--- src/rtl/tensor_fma_seq.sv ---
// Issue-side sequencer for a combinational 4-lane BF16 tensor unit: runs one FMA per operand beat, then an optional ReLU.
// Optional feature macro TENSOR_FMA_SEQ_INIT_EN adds cmd_init so the accumulator can be seeded for chained partial sums.
module tensor_fma_seq #(
  parameter int unsigned LEN_W = 8
) (
  input  logic             clk,
  input  logic             rst_n,
  input  logic             cmd_valid,
  output logic             cmd_ready,
  input  logic [LEN_W-1:0] cmd_len,
  input  logic             cmd_relu,
`ifdef TENSOR_FMA_SEQ_INIT_EN
  input  logic [63:0]      cmd_init,
`endif
  input  logic             op_valid,
  output logic             op_ready,
  input  logic [63:0]      op_a,
  input  logic [63:0]      op_b,
  output logic             ts_en,
  output logic [1:0]       ts_op,
  output logic [63:0]      ts_a,
  output logic [63:0]      ts_b,
  output logic [63:0]      ts_c,
  input  logic [63:0]      ts_out,
  output logic             res_valid,
  input  logic             res_ready,
  output logic [63:0]      res_data
);

  localparam int unsigned DATA_W = 64;

  localparam logic [1:0] IDLE  = 2'd0;
  localparam logic [1:0] ACCUM = 2'd1;
  localparam logic [1:0] RELU  = 2'd2;
  localparam logic [1:0] DONE  = 2'd3;

  localparam logic [1:0] OP_MUL  = 2'b00;
  localparam logic [1:0] OP_FMA  = 2'b01;
  localparam logic [1:0] OP_RELU = 2'b10;

  logic [1:0]        state, state_d;
  logic [DATA_W-1:0] acc, acc_d;
  logic [LEN_W-1:0]  cnt, cnt_d;
  logic [LEN_W-1:0]  len_q, len_d;
  logic              relu_q, relu_d;
  logic [DATA_W-1:0] acc_seed;
  logic              last_beat;

  // Accumulator seed applied on job accept
`ifdef TENSOR_FMA_SEQ_INIT_EN
  assign acc_seed = cmd_init;
`else
  assign acc_seed = '0;
`endif

  assign last_beat = (cnt == LEN_W'(len_q - LEN_W'(1)));

  // State and datapath registers
  always_ff @(posedge clk or negedge rst_n) begin
    if (!rst_n) begin
      state  <= IDLE;
      acc    <= '0;
      cnt    <= '0;
      len_q  <= '0;
      relu_q <= 1'b0;
    end else begin
      state  <= state_d;
      acc    <= acc_d;
      cnt    <= cnt_d;
      len_q  <= len_d;
      relu_q <= relu_d;
    end
  end

  // Next-state, register updates and tensor-unit issue (tensor unit answers in the same cycle)
  always_comb begin
    state_d = state;
    acc_d   = acc;
    cnt_d   = cnt;
    len_d   = len_q;
    relu_d  = relu_q;
    ts_en   = 1'b0;
    ts_op   = OP_MUL;
    ts_a    = '0;
    ts_b    = '0;
    ts_c    = '0;

    case (state)
      IDLE: begin
        if (cmd_valid) begin
          len_d  = cmd_len;
          relu_d = cmd_relu;
          acc_d  = acc_seed;
          cnt_d  = '0;
          if (cmd_len == '0) begin
            state_d = cmd_relu ? RELU : DONE;
          end else begin
            state_d = ACCUM;
          end
        end
      end

      ACCUM: begin
        ts_en = op_valid;
        ts_op = OP_FMA;
        ts_a  = op_a;
        ts_b  = op_b;
        ts_c  = acc;
        if (op_valid) begin
          acc_d = ts_out;
          cnt_d = cnt + LEN_W'(1);
          if (last_beat) begin
            state_d = relu_q ? RELU : DONE;
          end
        end
      end

      RELU: begin
        ts_en   = 1'b1;
        ts_op   = OP_RELU;
        ts_a    = acc;
        acc_d   = ts_out;
        state_d = DONE;
      end

      DONE: begin
        if (res_ready) begin
          state_d = IDLE;
        end
      end

      default: state_d = IDLE;
    endcase
  end

  // Handshake flags registered from the next state so they line up with the state register
  always_ff @(posedge clk or negedge rst_n) begin
    if (!rst_n) begin
      cmd_ready <= 1'b1;
      op_ready  <= 1'b0;
      res_valid <= 1'b0;
    end else begin
      cmd_ready <= (state_d == IDLE);
      op_ready  <= (state_d == ACCUM);
      res_valid <= (state_d == DONE);
    end
  end

  assign res_data = acc;

endmodule

--- config.mk ---
export PLATFORM = ihp-sg13g2
export DESIGN_NAME = tensor_fma_seq
export DESIGN_NICKNAME = d
export VERILOG_FILES = /design/src/rtl/tensor_fma_seq.sv
export SDC_FILE = /design/constraint.sdc
export NUM_CORES = 1
export LEC_CHECK = 0
export BUFFER_PORTS_ARGS = -buffer_cell sg13g2_buf_2
export CORE_ASPECT_RATIO = 1.4
export CORE_MARGIN = 20
export CORE_UTILIZATION = 43
export CTS_CLUSTER_DIAMETER = 60
export DETAILED_ROUTE_END_ITERATION = 8
export PLACE_DENSITY = 0.83
export SLEW_MARGIN = 10
export SYNTH_ARGS = -nofsm -noshare
export SYNTH_HDL_FRONTEND = slang
export SYNTH_SLANG_ARGS = --single-unit
export TNS_END_PERCENT = 1
--- constraint.sdc ---
create_clock -name clk -period 2.03 [get_ports clk]
set_clock_uncertainty 0.2 [all_clocks]
set_input_delay 0.3045 -clock clk [delete_from_list [all_inputs] [get_ports clk]]
set_output_delay 0.3045 -clock clk [all_outputs]
set_load 0.02 [all_outputs]
==> results by group <==
Floorplan
  – Core area: 0.0220 mm2
  – Initial Utilization: 0.440
  – Area of the die: 0.0363 mm2
  – Die H: 218 um
  – Top-Level Pins: 468
  – Tap Count: 0
  – Chip Width: 167 um
  – Row count: 46

Global routing
  – First-pass GRT wire length: 58,400 um
  – Grt ovf: 0
  – Initial antenna violation count: 0
  – Vias in the first global route: 7,381
  – Largest net degree at the start of global routing: 17
  – Total Routing Usage GR: 0.145

Detailed routing
  – Final WL: 40,700 um
  – Routed Antenna Nets: 0
  – DR vias: 7,679
  – DR iter-0 viols: 599
  – DRC Markers: 0
  – Post-DR vias/cell: 5.73
  – DRT Pass-1 Iters: 4
  – Mean routed wirelength per cell: 30.4 um

Placement
  – Buffers added on ports: 467
  – GP Congestion: 0.653
  – Post-DP HPWL: 31,300 um
  – Placed insts: 1,239
  – Dpl ws: 0.358 ns

CTS
  – Skew-Pair Late Insertion Delay: 0.30 ns
  – Clk root buf: buf_8
  – TritonCTS Buffers: 17
  – Num Clock Sinks: 86
  – H-tree depth: 4
  – Clk buf depth: 2
  – Clk pin slew, worst setup/hold paths: 0.03 ns
  – TritonCTS clock tree: built

Synthesis
  – Synth Warn #: 1
  – Sequential-to-total area share from yosys stat: 0.435
  – Synth unique cells: 33
  – Synth Register Bits: 86
  – Cell count after synthesis: 721
  – Synth area leader: dfrbpq_1
  – Yosys top cell area share: 0.435
  – Synthesized area: 0.00970 mm2
  – Avg Inst Size Synth: 13.5 um2
  – Area contributors post-synth: dfrbpq_1, and2_1, nand2_1
  – Post-synth net total: 927

Finish
  – Fin nets: 1,539
  – Antenna cells: 0
  – Finished Layout Cells: 1,341
  – Layout cell share with drive strength beyond 1: 0.383
  – Area Growth Syn to Fin: 68.7%

STA
  – PnR worst setup slack: 0.116 ns
  – Pins over their fanout limit: 1
  – Final Hold Viols: 0
  – # setup viols final: 0
  – Setup_tns: 0 ns
  – Unrepaired setup endpoints after global routing: yes
  – Minimum clock period: 1.91 ns
  – Slew Viols, Final: 0
  – Fmax: 0.522 GHz
  – Headroom to the max-slew limit: 0.888
  – Pin slew with the least headroom to its limit: 0.282 ns
  – Post-route clock period utilization: 0.943

Setup path
  – WP data required: 1.53 ns
  – Critical Path AT: 1.41 ns
  – Crit Path Category: reg2out
  – Crit path launch type: flop
  – Worst-path maximum fanout: 8
  – Endpoint class of the critical path: output pin

Run status
  – Status: finished, violations left
  – Violated checks: fanout limit

Power and ir drop
  – Static Leak: 0.530 uW
  – Max IR drop VDD: 25,300 uV
  – Pwr dens: 670 mW/mm2
  – Overall power: 11,000 uW

Worst hold path
  – Hold crit path type: reg2reg

Flow run
  – Max-Cap Viols: 0
per-layer routing:
layer | up-vias | wire [um] | GRT usage | share of wire
Metal5 | - | 16 | 0 | 0.00039
Metal4 | 2 | 2590 | 0.00615 | 0.063
Metal3 | 427 | 16800 | 0.210 | 0.41
Metal2 | 3609 | 21300 | 0.383 | 0.52
Metal1 | 3641 | - | - | -
report_power, final:
group | switching (uW) | internal [uW]
Sequential | 575 | 3290
Clock | 548 | 1190
Combinational | 3150 | 2200
kinds of logic (layout without fill, tap and decap cells):
group	after synthesis	after routing	synth area share
simple gates	323	323	0.278
compound gates	155	155	0.161
buf+inv	139	759	0.0951
flops	86	86	0.435
mux	12	12	0.0225
xor+xnor	6	6	0.00898
layout by cell type, fill, tap and decap left out, types with 11 or more instances in the layout:
cell type,count
buf_2,481
a22oi_1,70
buf_16,16
nand2_1,149
mux2_1,12
o21ai_1,75
and2_1,130
dfrbpq_1,86
nor2_1,11
inv_1,86
dlygate4sd3_1,73
buf_1,93
registers in the layout, summed over array words and instances, names as in the netlist:
signal	count
cmd_ready	1
res_valid	1
cnt	8
op_ready	1
state	2
relu_q	1
res_data	64
len_q	8
path summary, 6_finish.rpt:
kind / end / slack, ns / cells after the start / start
setup / recovery: ts_a[0] / 0.12 / 9 / state[1]
hold / removal: res_data[6] / 0.11 / 2 / res_data[6]
setup reg to reg: cmd_ready / 0.39 / 6 / len_q[1]
hold reg to reg: res_data[6] / 0.11 / 2 / res_data[6]
max in group asynchronous: res_data[54] / 1.05 / 3 / rst_n
min in group asynchronous: res_data[3] / 0.15 / 2 / rst_n
cell usage after synthesis (all sizes together):
cell type and n:
a221oi 3, a21oi 5, a22oi 70, buf 60
dfrbpq 86, nand2 150, or2 2, nand4 2
a21o 2, xnor2 4, mux2 12, nor2 11
xor2 2, inv 79, nor2b 4, nand2b 3
and2 131, o21ai 75, nand3b 2, nand3 3
and3 3, nor3 9, nor4 3
worst max-delay path, stage by stage (launching register included):
cell      delay (ns)
dfrbpq_1        0.23
inv_2           0.09
nand2_2         0.09
inv_4           0.06
buf_8           0.10
buf_1           0.13
buf_2           0.16
a22oi_1         0.09
inv_1           0.06
buf_2           0.11
through the flow:
step | instance area, um2 | hold slack (ns) | utilization
floorplan | 9700 | 0.0976 | -
global placement | 14300 | 0.0971 | 0.650
global route | 16400 | 0.102 | 0.743
finish | 16400 | 0.112 | 0.743
CTS | 16300 | 0.0965 | 0.740
detailed placement | 14300 | 0.106 | 0.650
layout make-up:
cell class              count  area [um2]
fillers                   911        5670
inverters                  79         439
repair buffers            653        6340
clock inverters            10        54.4
clock buffers              17         749
multi-input cells         496        4560
flip-flops and latches     86        4210
repair_timing:
item / in CTS / in global routing
hold endpoints to repair: 73 / 0
setup buffers: 0 / 2
hold buffers: 73 / 0
resized for setup: 0 / 14
setup endpoints to repair: 0 / 117
(Power assumes the default switching activity.)
